### config.mk
export PLATFORM = asap7
export DESIGN_NAME = mult_acc_flat
export DESIGN_NICKNAME = d
export VERILOG_FILES = /design/src/rtl/mult_acc_if.sv /design/src/rtl/mult_acc.sv /design/src/flat_wrapper.sv
export SDC_FILE = /design/constraint.sdc
export NUM_CORES = 1
export LEC_CHECK = 0
export BUFFER_PORTS_ARGS = -buffer_cell BUFx2_ASAP7_75t_R
export CORE_MARGIN = 1.2
export CORE_UTILIZATION = 58
export CORNER = BC
export DETAILED_ROUTE_END_ITERATION = 8
export PLACE_DENSITY = 0.85
export SYNTH_ARGS = -nofsm -noshare
export SYNTH_HDL_FRONTEND = slang
export SYNTH_SLANG_ARGS = --single-unit
### constraint.sdc
# times in ps, capacitances in fF
create_clock -name clk -period 550 [get_ports clk]
set_clock_uncertainty 5 [all_clocks]
set_input_delay 82.5 -clock clk [delete_from_list [all_inputs] [get_ports clk]]
set_output_delay 82.5 -clock clk [all_outputs]
set_load 5 [all_outputs]
### src/rtl/mult_acc_if.sv
// +----------------------------------------------------------------------+
// | mult_acc_if : handshake/result bundle between the product source and   |
// |               the mult_acc accumulator.                                |
// | Revision    : 1.0  initial release                                    |
// +----------------------------------------------------------------------+
`default_nettype none

interface mult_acc_if #(
    parameter int ACC_W = 6
);
    logic             start;
    logic [3:0]       LEN;
    logic             P_valid;
    logic [3:0]       P;
    logic             P_ready;
    logic [ACC_W-1:0] SUM;
    logic             busy;
    logic             done;
    logic             OVF;

    modport master (
        output start, LEN, P_valid, P,
        input  P_ready, SUM, busy, done, OVF
    );

    modport slave (
        input  start, LEN, P_valid, P,
        output P_ready, SUM, busy, done, OVF
    );
endinterface

`default_nettype wire

### src/rtl/mult_acc.sv
// +----------------------------------------------------------------------+
// | mult_acc : accumulates LEN products from a 2x2-bit multiplier stage,   |
// |            with sticky overflow flag. MULT_ACC_SAT_EN selects         |
// |            saturating (defined) or wrapping (undefined) arithmetic.   |
// | Revision : 1.0  initial release                                       |
// +----------------------------------------------------------------------+
`default_nettype none

module mult_acc #(
    parameter int ACC_W = 6
) (
    input  wire          clk,
    input  wire          rst_n,
    mult_acc_if.slave    bus
);

    typedef enum logic [1:0] {
        S_IDLE = 2'd0,
        S_ACC  = 2'd1,
        S_DONE = 2'd2
    } state_t;

    state_t           state_q, state_d;
    logic [ACC_W-1:0] sum_q,   sum_d;
    logic             ovf_q,   ovf_d;
    logic [3:0]       rem_q,   rem_d;
    logic [ACC_W:0]   sum_ext;

    always_ff @(posedge clk) begin
        if (!rst_n) begin
            state_q <= S_IDLE;
            sum_q   <= '0;
            ovf_q   <= 1'b0;
            rem_q   <= 4'd0;
        end else begin
            state_q <= state_d;
            sum_q   <= sum_d;
            ovf_q   <= ovf_d;
            rem_q   <= rem_d;
        end
    end

    // One extra bit of headroom: its carry-out is the overflow indication.
    assign sum_ext = {1'b0, sum_q} + {{(ACC_W-3){1'b0}}, bus.P};

    always_comb begin
        state_d = state_q;
        sum_d   = sum_q;
        ovf_d   = ovf_q;
        rem_d   = rem_q;

        case (state_q)
            S_IDLE: begin
                if (bus.start) begin
                    sum_d   = '0;
                    ovf_d   = 1'b0;
                    rem_d   = bus.LEN;
                    state_d = (bus.LEN != 4'd0) ? S_ACC : S_DONE;
                end
            end
            S_ACC: begin
                if (bus.P_valid) begin
`ifdef MULT_ACC_SAT_EN
                    // Once saturated, the run stays pinned at full scale.
                    if (sum_ext[ACC_W] || ovf_q) begin
                        sum_d = '1;
                    end else begin
                        sum_d = sum_ext[ACC_W-1:0];
                    end
`else
                    sum_d = sum_ext[ACC_W-1:0];
`endif
                    ovf_d = ovf_q | sum_ext[ACC_W];
                    rem_d = rem_q - 4'd1;
                    if (rem_q == 4'd1) begin
                        state_d = S_DONE;
                    end
                end
            end
            S_DONE: begin
                state_d = S_IDLE;
            end
            default: begin
                state_d = S_IDLE;
            end
        endcase
    end

    assign bus.P_ready = (state_q == S_ACC);
    assign bus.busy    = (state_q == S_ACC) || (state_q == S_DONE);
    assign bus.done    = (state_q == S_DONE);
    assign bus.SUM     = sum_q;
    assign bus.OVF     = ovf_q;

endmodule

`default_nettype wire
### src/flat_wrapper.sv
// flat-port wrapper written by rule: the top's interface ports become plain ports
module mult_acc_flat 
#(
    parameter int ACC_W = 6
)
  (clk, rst_n, bus_start, bus_LEN, bus_P_valid, bus_P, bus_P_ready, bus_SUM, bus_busy, bus_done, bus_OVF);
  mult_acc_if #(.ACC_W(ACC_W)) bus_i ();
  input  wire clk;
  input  wire rst_n;
  input wire logic [$bits(bus_i.start)-1:0] bus_start;
  input wire logic [$bits(bus_i.LEN)-1:0] bus_LEN;
  input wire logic [$bits(bus_i.P_valid)-1:0] bus_P_valid;
  input wire logic [$bits(bus_i.P)-1:0] bus_P;
  output wire logic [$bits(bus_i.P_ready)-1:0] bus_P_ready;
  output wire logic [$bits(bus_i.SUM)-1:0] bus_SUM;
  output wire logic [$bits(bus_i.busy)-1:0] bus_busy;
  output wire logic [$bits(bus_i.done)-1:0] bus_done;
  output wire logic [$bits(bus_i.OVF)-1:0] bus_OVF;
  assign bus_i.start = bus_start;
  assign bus_i.LEN = bus_LEN;
  assign bus_i.P_valid = bus_P_valid;
  assign bus_i.P = bus_P;
  assign bus_P_ready = bus_i.P_ready;
  assign bus_SUM = bus_i.SUM;
  assign bus_busy = bus_i.busy;
  assign bus_done = bus_i.done;
  assign bus_OVF = bus_i.OVF;
  mult_acc #(.ACC_W(ACC_W)) u_core (.clk(clk), .rst_n(rst_n), .bus(bus_i));
endmodule
Word-level counts from Yosys, hierarchy flattened
Cells that the tools add are included.

Add/sub/neg operators: 2. $mul: 0. Divide/modulo/power cells: 0. Order comparisons: 0. Eq/ne operators: 6. Shifts and indexed selects: 0. Multiplexer cells: 14. Bitwise gates (word level): 1. Reduce and logical (&&, ||, !) cells: 6.

Operators by type and width (count): $mux 6 (2); $pmux 6 s2 (1); $mux 2 (4); $mux 4 (2); $pmux 4 s2 (1); $add 6x4->7 (1); $reduce_and 3->1 (2); $eq 4x1->1 const B (1); $ne 2x2->1 const B (2); $pmux 2 s2 (1); $reduce_bool 4->1 (1); $sub 4x1->4 const B (1); $eq 2x1->1 const B (1); $eq 2x2->1 const B (1); $logic_not 2->1 (1); $mux 1 (2); $ne 2x1->1 const B (1); $pmux 1 s2 (1); $reduce_bool 2->1 (1); $logic_or 1x1->1 (1); $or 1x1->1 (1).

Register bits after elaboration: 13. Bits in latches: 0. Memory bits (writable): 0. ROM bits: 0. Input bits: 12. Output and inout bits: 10. Logic and storage cells: 33. Memories: 0.

Depth between registers and ports, before layout
Gate-level depths: netlist of the first run.

Depth in word-level cells: 4. Mapped depth: 7. Gate-level depth less buffers: 7.

Worst setup path before layout of the first run
No wires, ideal clock.

Path type: input to register. From: input port bus_P[0]. To: register u_core.sum_q[4], in the netlist u_core.bus.SUM[4]. Setup time: 15.3 ps. Arrival: 204.8 ps. Required time: 529.7 ps. Path slack: 324.9 ps. Cell stages on the path: 6. Buffers on the path: 0. Cells stage by stage: AND2x2 > FAx1 > MAJx2 > AO221x1 > XNOR2x2 > AND3x1.

Cells in the longest elaborated chain, start to end: 3.

Ends and longest elaborated chain: from (decl) (line flat_wrapper.sv:13) `input wire logic [$bits(bus_i.P)-1:0] bus_P;`; $add 6x4->7 (line mult_acc.sv:44) `assign sum_ext = {1'b0, sum_q} + {{(ACC_W-3){1'b0}}, bus.P};`; $mux 6 (line mult_acc.sv:62) `if (bus.P_valid) begin`; $pmux 6 s2 (line mult_acc.sv:52) `case (state_q)`; to (signal assigned) (line mult_acc.sv:37) `sum_q <= sum_d;`; to (decl) (line mult_acc.sv:24) `logic [ACC_W-1:0] sum_q, sum_d;`.

No other way between the ends. The select of a mux whose other input is x is not followed. A chain may end at the register's enable or synchronous reset.

Final worst setup path of the first run
From: register u_core.state_q[0]. To: output port bus_busy.

Cells in the longest elaborated chain, start to end: 2. Elaborated cells on any way between the ends: 3. Classes of those cells: eq/ne (2); reduce/logical (1).

Ends and longest elaborated chain: from (decl) (line mult_acc.sv:23) `state_t state_q, state_d;`; from (signal assigned) (line mult_acc.sv:36) `state_q <= state_d;`; $eq 2x1->1 / $eq 2x2->1 (equally long branches) (line mult_acc.sv:90) `assign bus.busy = (state_q == S_ACC) || (state_q == S_DONE);`; $logic_or 1x1->1 (*) (line mult_acc.sv:90); to (decl) (line flat_wrapper.sv:16) `output wire logic [$bits(bus_i.busy)-1:0] bus_busy;`.

Mark *: on every way between the ends. The rest lies on a longest branch, timed or not.

==> results of run 1 <==
cells in the final DEF (no fill, tap or decap), types with 2 or more instances in the layout:
cell      netlist  routed
AND2x2          8       8
AOI211x1        3       3
BUFx2           1      25
DFFHQNx1       13      13
INVx3           2       2
AND4x1          2       2
AO221x1         2       2
AND3x1         11      11
OA211x2         4       4
OA21x2          7       7
AO32x1          2       2
OAI21x1         2       2
NOR2x1          3       3
INVx1          17      17
OR3x1           8       8
AO21x1          2       2
power by group through the flow:
stage          sequential, mW  combinational (mW)  clock, mW
2_1_floorplan          0.0416              0.0209          0
3_3_place_gp           0.0427              0.0243          0
3_5_place_dp           0.0428              0.0247          0
4_1_cts                0.0414              0.0247     0.0220
5_1_grt                0.0416              0.0258     0.0238
6_report               0.0415              0.0248     0.0219
sequential cells by signal, summed over array words and instances, names as in the netlist:
register and count:
u_core.bus.OVF 1, u_core.bus.SUM 6, u_core.state_q 2, u_core.rem_q 4
per-stage QoR:
step | total power [mW] | cells | hold WS [ps]
2_1_floorplan | 0.0625 | 103 | 34.0
3_3_place_gp | 0.0670 | 153 | 35.3
3_5_place_dp | 0.0674 | 153 | 36.5
4_1_cts | 0.0882 | 157 | 36.8
5_1_grt | 0.0911 | 157 | 39.4
6_report | 0.0882 | 157 | 36.9
path summary, 6_finish.rpt:
kind,depth (start not counted),end,startpoint
hold reg to reg,1,u_core.bus.OVF$_SDFFE_PN0P_,u_core.bus.OVF$_SDFFE_PN0P_
setup / recovery,4,bus_busy,u_core.state_q[0]$_SDFFE_PN0P_
setup reg to reg,7,u_core.bus.SUM[4]$_SDFFE_PN0P_,u_core.bus.SUM[0]$_SDFFE_PN0P_
hold / removal,1,u_core.bus.OVF$_SDFFE_PN0P_,u_core.bus.OVF$_SDFFE_PN0P_
area by class of cell:
cell class	count	area share [%]
multi-input combinational	68	50.2
sequential	13	25.4
timing repair buffer	21	10.3
tap	32	6.25
inverter	19	5.96
clock buffer	4	1.95
routing by layer:
layer,up-vias,wire length [um]
M3,64,112
M4,18,16
M1,405,-
M5,0,16
M2,536,94
M7,-,0
M6,0,0
logic make-up (layout without fill, tap and decap cells):
family / Yosys count / in the layout
adders and majority gates: 2 / 2
AOI/OAI and AO/OA: 26 / 26
buffers and inverters: 22 / 44
xor gates and xnor gates: 2 / 2
and+or+nand+nor: 38 / 38
DFF: 13 / 13
worst register-to-register path, stage delays in order, from the launching register on:
cell	delay, ps
DFFHQNx1	50
INVx1	15
AND2x2	18
FAx1	19
MAJx2	25
AO221x1	27
XNOR2x2	24
AND3x1	18
==> results.toml, run 1 <==
[synthesis]
synth-xor-area-share_pct = 2.56
synth_seq_area_share_pct = 30.2
synth_most_common_cell = "INVx1"
synth_flop_cell = "DFFHQNx1"
synth_area_leaders = "DFFHQNx1, AND3x1, INVx1, OA21x2, AND2x2"
mappedNetlistNets = 116
synth_area_leader_cell = "DFFHQNx1"
ys_warn_count = 1
async_flop_share_pct = 0
syn-cell-area_um2 = 12.5
synth_comb_area_leader = "simple AND/OR/NAND/NOR gates"
synth.distinct_cells = 31
synth_commonest_cells = "INVx1, DFFHQNx1, AND3x1"
synth_simple_gate_area_share_pct = 28.1
synth_compound_area_share_pct = 26.4
syn_inst = 103
avgSynthCellArea_um2 = 0.122
synth_seq_cells = 13
yosysTopAreaCellShare_pct = 30.2
synth_adder_area_share_pct = 2.67

[cells_and_area]
layout-drive-gt1-share_pct = 43.2
fin_nets = 139
area_growth_syn_to_layout_pct = 19.1
insertedDiodeCount = 0
fillers = 111
final_core_utilization_pct = 75.3
seqCellArea_um2 = 3.79
final_area_um2 = 14.9
multiInputGateArea_um2 = 7.49

[worst_hold_path]
hold_path_class = "flop to flop"

[power_and_ir_drop]
p_leak_nw = 9.11
combPwrFrac_pct = 28.1
peakVddDrop_mv = 2.06
pwr_density_cell_nw_per_um2 = 5910
p_sw_share_pct = 31.5
switching_power_mw = 0.0278
p_int_mw = 0.0604
clkPwrFrac_pct = 24.9
seqPwrFrac_pct = 47.0

[clock_tree]
h-tree-depth = 1
cts_resized = 0
cts_sinks = 13
cts_buffers = 3
tritoncts = "built"
ctsRootBufferMaster = "BUFx2"
clk_path_buf_depth = 2
holdBufCountCts = 0
clock_latency_ps = 31
path_clk_slew_ps = 19
postCtsSetupRepairBufs = 0

[detailed_routing]
wirelength_um = 239
vias = 1023
wl_per_cell_um = 1.52
vias_per_cell = 6.52
drcViolationCount = 0
drt_iter0_drc = 27
ant_nets = 0
drt_pre_antenna_iters = 2

[floorplanning]
fp-row-count = 16
initial_core_util_pct = 63.2
core_um2 = 19.8
num_io_pins = 22
die_x_um = 7.05
dieHeight_um = 7.05
dieArea_um2 = 49.7

[worst_setup_path]
max_stage_delay_ps = 63
cpLargestDelayFamily = "flip-flops"
cp_slowest_cell = "DFFHQNx1"
critPathLaunchType = "flop"
worst-path-buf-inv = 2
crit_type = "flop to output port"
critPathRequiredTime_ps = 463
rrSetupSlack_ps = 343
critPathArrivalTime_ps = 166
path_cells = "INVx3 > AND2x2 > OR2x2 > BUFx2"
crit_fanout = 9
worstSetupEndpointType = "output port"

[flow_run]
cap_violations = 0

[global_routing]
m4_usage_pct = 2.50
grt_pass1_wl_um = 405
grt_overflow_total = 0
grt_max_degree = 16
busiest_layer = "M2"
track_usage_pct = 6.25
m2_usage_pct = 12.9
use_m3_pct = 11.9
grt_pass1_vias = 1002

[sta]
setup_slack_ps = 296
tns_ps = 0
slew_headroom_pct = 81.1
slew_viol_final = 0
rsz0062_at_grt = "no"
fin_crit_sh_pct = 46.2
fmax_mhz = 3940
setup_violations = 0
tightestPinTransition_ps = 60.6
hold_viol_final = 0
fin_crit_ps = 254

[placement]
dpl-instance-area_um2 = 14.6
dp_hpwl_um = 194
place_ws_ps = 304
port_buffers = 21
gp_congestion = 0.495

[run_status]
run_status = "finished clean"
Note: power is estimated with default switching activity, not from simulation.
==> inputs of run 2 (changes only) <==
--- a/config.mk
+++ b/config.mk
@@ -7,10 +7,10 @@
 export LEC_CHECK = 0
 export BUFFER_PORTS_ARGS = -buffer_cell BUFx2_ASAP7_75t_R
 export CORE_MARGIN = 1.2
-export CORE_UTILIZATION = 58
+export CORE_UTILIZATION = 53
 export CORNER = BC
 export DETAILED_ROUTE_END_ITERATION = 8
-export PLACE_DENSITY = 0.85
+export PLACE_DENSITY = 0.79
 export SYNTH_ARGS = -nofsm -noshare
 export SYNTH_HDL_FRONTEND = slang
 export SYNTH_SLANG_ARGS = --single-unit
==> constraint.sdc (replaced) <==
# times in ps, capacitances in fF
create_clock -name clk -period 250 [get_ports clk]
set_clock_uncertainty 5 [all_clocks]
set_input_delay 37.5 -clock clk [delete_from_list [all_inputs] [get_ports clk]]
set_output_delay 37.5 -clock clk [all_outputs]
set_load 5 [all_outputs]
==> run 2 against run 1 <==
  * Routed wire length is 3.3% lower
  * Cell count is 1.3% higher
  * Die area is 6.2% higher
  * Non-clock buffer count stayed put
  * First-iteration DRC count is 52% lower
  * Global-route usage is 0.37 points lower
  * Sequential power is 120% higher
  * Via count is 3.8% lower
  * Worst hold slack worse by 10 ps
  * Register-to-register slack worse by 300 ps
  * Setup slack worse by 260 ps
  * Power is 120% higher
  * Critical endpoint unchanged
==> results.toml, run 2 (synthesis gave the netlist of run 1 again) <==
[placement]
port_buffers = 21
gp_congestion = 0.500
dp_hpwl_um = 189
placed_cells = 155

[detailed_routing]
wirelength_um = 231
drt_pre_antenna_iters = 2
drcViolationCount = 0
vias = 984
ant_nets = 0
wl_per_cell_um = 1.45
vias_per_cell = 6.19
drt_iter0_drc = 13

[sta]
slew_headroom_pct = 81.1
fin_crit_ps = 209
tns_ps = 0
hold_viol_final = 0
tightestPinTransition_ps = 60.4
hold_ws_ps = 26.6
fin_crit_sh_pct = 83.6
fmax_mhz = 4780
rsz0062_at_grt = "no"
setup_violations = 0
slew_viol_final = 0

[worst_setup_path]
max_stage_delay_ps = 63
worst-path-buf-inv = 2
crit_type = "flop to output port"
crit_cells = 4
critPathRequiredTime_ps = 208
critPathLaunchType = "flop"
cp_slowest_cell = "DFFHQNx1"
path_cells = "INVx3 > AND2x2 > OR2x2 > BUFx2"
rrSetupSlack_ps = 46
cpLargestDelayFamily = "flip-flops"
reg2reg_to = "u_core.bus.SUM[4]$_SDFFE_PN0P_"
critPathArrivalTime_ps = 167
cp-endpoint = "bus_busy"
r2r_start = "u_core.bus.SUM[0]$_SDFFE_PN0P_"
crit_fanout = 9
critPathLaunch = "u_core.state_q[0]$_SDFFE_PN0P_"
worstRegToRegCells = 7
worstSetupEndpointType = "output port"

[floorplanning]
fp-row-count = 17
dieArea_um2 = 52.8
die_x_um = 7.26
core_um2 = 22.1
initial_core_util_pct = 56.8
dieHeight_um = 7.26
num_io_pins = 22

[global_routing]
grt_max_degree = 16
track_usage_pct = 5.88
grt_overflow_total = 0
grt_pass1_vias = 976
grt_pass1_wl_um = 400

[worst_hold_path]
hold_path_class = "input port to flop"

[clock_tree]
postCtsSetupRepairBufs = 0
ctsRootBufferMaster = "BUFx2"
cts_resized = 0
clock_latency_ps = 30
tritoncts = "built"
path_clk_slew_ps = 18
cts_buffers = 3
cts_sinks = 13
clk_path_buf_depth = 2
holdBufCountCts = 0
h-tree-depth = 1

[flow_run]
cap_violations = 0

[cells_and_area]
fillers = 131
area_growth_syn_to_layout_pct = 19.5
insertedDiodeCount = 0
final_core_utilization_pct = 67.9
multiInputGateArea_um2 = 7.49
mostFrequentLayoutCells = "BUFx2, INVx1, DFFHQNx1, AND3x1"
layout_commonest_cell = "BUFx2"
fin_nets = 139
layout-drive-gt1-share_pct = 43.2
seqCellArea_um2 = 3.79
largest_register_ffs = 6
layoutNonFillerInstCount = 159

[power_and_ir_drop]
p_leak_nw = 9.11
peakVddDrop_mv = 5.12
pwr_density_cell_nw_per_um2 = 12800

[run_status]
run_status = "finished clean"
[run 2: cell counts in the layout (fill, tap and decap cells not counted)]
No cell type changed its count.
[run 2: report_power, final]
group | switching [mW] | internal (mW) | total [mW] | leakage (nW)
Sequential | 0.00678 | 0.0844 | 0.0912 | 2.12
Combinational | 0.0268 | 0.0273 | 0.0541 | 6.81
Clock | 0.0260 | 0.0213 | 0.0473 | 0.174
[run 2: how the worst min path moves through the flow]
stage	start	to	slack, ps	cells after the start
floorplan	u_core.bus.OVF$_SDFFE_PN0P_	u_core.bus.OVF$_SDFFE_PN0P_	34	1
global placement	u_core.bus.OVF$_SDFFE_PN0P_	u_core.bus.OVF$_SDFFE_PN0P_	36	1
detailed placement	u_core.bus.OVF$_SDFFE_PN0P_	u_core.bus.OVF$_SDFFE_PN0P_	36	1
CTS	rst_n	u_core.bus.SUM[4]$_SDFFE_PN0P_	26	2
global route	rst_n	u_core.bus.SUM[4]$_SDFFE_PN0P_	27	2
finish	rst_n	u_core.bus.SUM[4]$_SDFFE_PN0P_	27	2
[run 2: layer usage]
metal  GRT usage (%)  vias up  wire, um
M5              2.33        0        15
M3              10.5       59       100
M6                 0        0         0
M2              13.4      499        91
M7                 0        -         0
M1                 -      405         -
M4              2.60       21        22
[run 2: per-stage QoR]
| step | total power, mW | cell area (um^2) | worst slack [ps] |
|---|---|---|---|
| 4_1_cts | 0.193 | 15.0 | 41.0 |
| 5_1_grt | 0.199 | 15.0 | 33.1 |
| 2_1_floorplan | 0.138 | 12.5 | 29.1 |
| 3_3_place_gp | 0.148 | 14.7 | 46.3 |
| 3_5_place_dp | 0.148 | 14.7 | 42.9 |
| 6_report | 0.193 | 15.0 | 41.0 |
[run 2: worst register-to-register path: cells and delay by family (launching register included)]
kind            cells  stage delay (ps)
xor+xnor            1               23
flops               1               50
compound gates      1               27
simple gates        2               35
fa+ha+maj           2               43
buf+inv             1               14
[run 2: cell type report]
type                    count  share of cell area (%)
flip-flops and latches     13                    25.3
clock buffers               4                    1.95
well taps                  34                    6.61
multi-input cells          68                    50.0
inverters                  19                    5.93
repair buffers             21                    10.2
==> inputs of run 3 (changes only) <==
--- a/config.mk
+++ b/config.mk
@@ -7,10 +7,10 @@
 export LEC_CHECK = 0
 export BUFFER_PORTS_ARGS = -buffer_cell BUFx2_ASAP7_75t_R
 export CORE_MARGIN = 1.2
-export CORE_UTILIZATION = 53
+export CORE_UTILIZATION = 48
 export CORNER = BC
 export DETAILED_ROUTE_END_ITERATION = 8
-export PLACE_DENSITY = 0.79
+export PLACE_DENSITY = 0.76
 export SYNTH_ARGS = -nofsm -noshare
 export SYNTH_HDL_FRONTEND = slang
 export SYNTH_SLANG_ARGS = --single-unit
==> constraint.sdc (replaced) <==
# times in ps, capacitances in fF
create_clock -name clk -period 190 [get_ports clk]
set_clock_uncertainty 5 [all_clocks]
set_input_delay 28.5 -clock clk [delete_from_list [all_inputs] [get_ports clk]]
set_output_delay 28.5 -clock clk [all_outputs]
set_load 5 [all_outputs]
==> run 3 against run 2 <==
  * Die area is 6.9% higher
  * Sequential share of layout area is 1.5 points lower
  * Flip-flop and latch count stayed put
  * Utilization is 2.3 points lower
  * Count of clock-buffer cells in the layout stayed put
  * Largest cell class unchanged
  * Cell count is 6.3% higher
  * Largest power group unchanged
  * Setup slack worse by 39 ps
  * Power is 36% higher
  * Combinational power is 52% higher
  * Non-clock buffer count is 8 higher
  * Clock power is 31% higher
  * Via count is 8.7% higher
==> results.toml, run 3 (synthesis gave the netlist of run 1 again) <==
[run_status]
run_status = "finished clean"

[detailed_routing]
vias = 1070
wirelength_um = 263
drt_pre_antenna_iters = 2
wl_per_cell_um = 1.56
ant_nets = 0
drt_iter0_drc = 21
vias_per_cell = 6.33
drcViolationCount = 0

[worst_setup_path]
critPathArrivalTime_ps = 208
critPathLaunchType = "flop"
crit_fanout = 3
worstSetupEndpointType = "flop"
max_stage_delay_ps = 48
crit_type = "flop to flop"
critPathRequiredTime_ps = 210
cp_slowest_cell = "DFFHQNx2"
path_cells = "INVx3 > AND2x4 > FAx1 > MAJx2 > AO221x1 > XNOR2x2 > AND3x1"

[sta]
slew_viol_final = 0
slew_headroom_pct = 86.7
setup_violations = 0
fin_crit_ps = 188
fin_crit_sh_pct = 99.0
rsz0062_at_grt = "yes"
tightestPinTransition_ps = 42.6
hold_viol_final = 0
fmax_mhz = 5320

[floorplanning]
dieArea_um2 = 56.4
core_um2 = 24.4
fp-row-count = 18
num_io_pins = 22
dieHeight_um = 7.51
die_x_um = 7.51
initial_core_util_pct = 51.4

[clock_tree]
holdBufCountCts = 0
cts_buffers = 3
clock_latency_ps = 30
path_clk_slew_ps = 18
clk_path_buf_depth = 2
tritoncts = "built"
ctsRootBufferMaster = "BUFx2"
h-tree-depth = 1
cts_sinks = 13

[worst_hold_path]
hold_path_class = "input port to flop"

[cells_and_area]
mostFrequentLayoutCells = "BUFx2, INVx1, AND3x1, DFFHQNx1, OR3x1"
largest_register_ffs = 6
multiInputGateArea_um2 = 7.61
area_growth_syn_to_layout_pct = 27.8
fin_nets = 147
fillers = 131
layout-drive-gt1-share_pct = 48.9
seqCellArea_um2 = 3.82
final_area_um2 = 16.0
layout_commonest_cell = "BUFx2"
insertedDiodeCount = 0
final_core_utilization_pct = 65.7

[global_routing]
grt_overflow_total = 0
grt_pass1_wl_um = 443
track_usage_pct = 5.88
grt_max_degree = 16
grt_pass1_vias = 1022

[placement]
port_buffers = 21
gp_congestion = 0.490
dp_hpwl_um = 205
dpl-instance-area_um2 = 15.6

[power_and_ir_drop]
p_leak_nw = 10.5
pwr_density_cell_nw_per_um2 = 16400
peakVddDrop_mv = 7.03
total_power_mw = 0.263

[flow_run]
cap_violations = 0
[run 3: cell types whose count changed in the layout (fill, tap and decap cells not counted)]
| cell | change |
|---|---|
| DFFHQNx2 | +2 |
| AND2x2 | -2 |
| DFFHQNx1 | -2 |
| AND2x4 | +2 |
| BUFx6f | +1 |
| BUFx2 | -1 |
| BUFx3 | +7 |
| INVx1 | -1 |
| BUFx4f | +1 |
| INVx3 | +1 |
[run 3: worst paths after layout]
kind	start	end	slack (ps)	cells after the start
max	u_core.bus.SUM[0]$_SDFFE_PN0P_	u_core.bus.SUM[4]$_SDFFE_PN0P_	2	7
min	rst_n	u_core.bus.SUM[4]$_SDFFE_PN0P_	19	2
max reg2reg	u_core.bus.SUM[0]$_SDFFE_PN0P_	u_core.bus.SUM[4]$_SDFFE_PN0P_	2	7
min reg2reg	u_core.bus.OVF$_SDFFE_PN0P_	u_core.bus.OVF$_SDFFE_PN0P_	37	1
[run 3: layout make-up]
class / instances / share of cell area [%]
inverters: 19 / 5.73
flip-flops and latches: 13 / 23.8
well taps: 36 / 6.55
clock buffers: 4 / 1.82
repair buffers: 29 / 14.6
multi-input cells: 68 / 47.5
[run 3: timing repair]
item / 4_1_cts / 5_1_grt
setup buffers: 1 / 0
resized for setup: 2 / 4
pin swaps: 0 / 2
endpoints found under the setup margin: 1 / 4
[run 3: routing by layer]
layer	up-vias	routed length, um	global-route usage (%)	share of wire (%)
M1	421	-	-	-
M2	553	97	12.2	37
M3	79	130	12.1	49
M4	17	21	1.67	8.0
M5	0	14	2.45	5.3
M6	0	0	0	0
M7	-	0	0	0
[run 3: metrics by stage]
step	hold WS, ps	setup TNS [ps]	std cells	setup slack, ps
finish	18.6	0	169	1.90
global route	18.4	-10.6	169	-5.44
CTS	17.9	0	170	0.280
detailed placement	36.9	-3.13	165	-3.13
global placement	36.0	-0.479	165	-0.479
floorplan	27.6	-40.7	103	-17.1
[run 3: critical path: cells and delay by family, from the launching register on]
| kind | cells | cell delay (ps) |
|---|---|---|
| XOR/XNOR | 1 | 23 |
| adder cells (fa/ha/maj) | 2 | 40 |
| flip-flops | 1 | 48 |
| buffers and inverters | 1 | 8 |
| AO/OA/AOI/OAI | 1 | 26 |
| AND/OR/NAND/NOR | 2 | 32 |
[run 3: power breakdown]
part	switching, mW	total [mW]	internal [mW]
sequential	0.00719	0.119	0.111
combinational	0.0398	0.0823	0.0424
clock	0.0339	0.0619	0.0280
total	0.0809	0.263	0.182
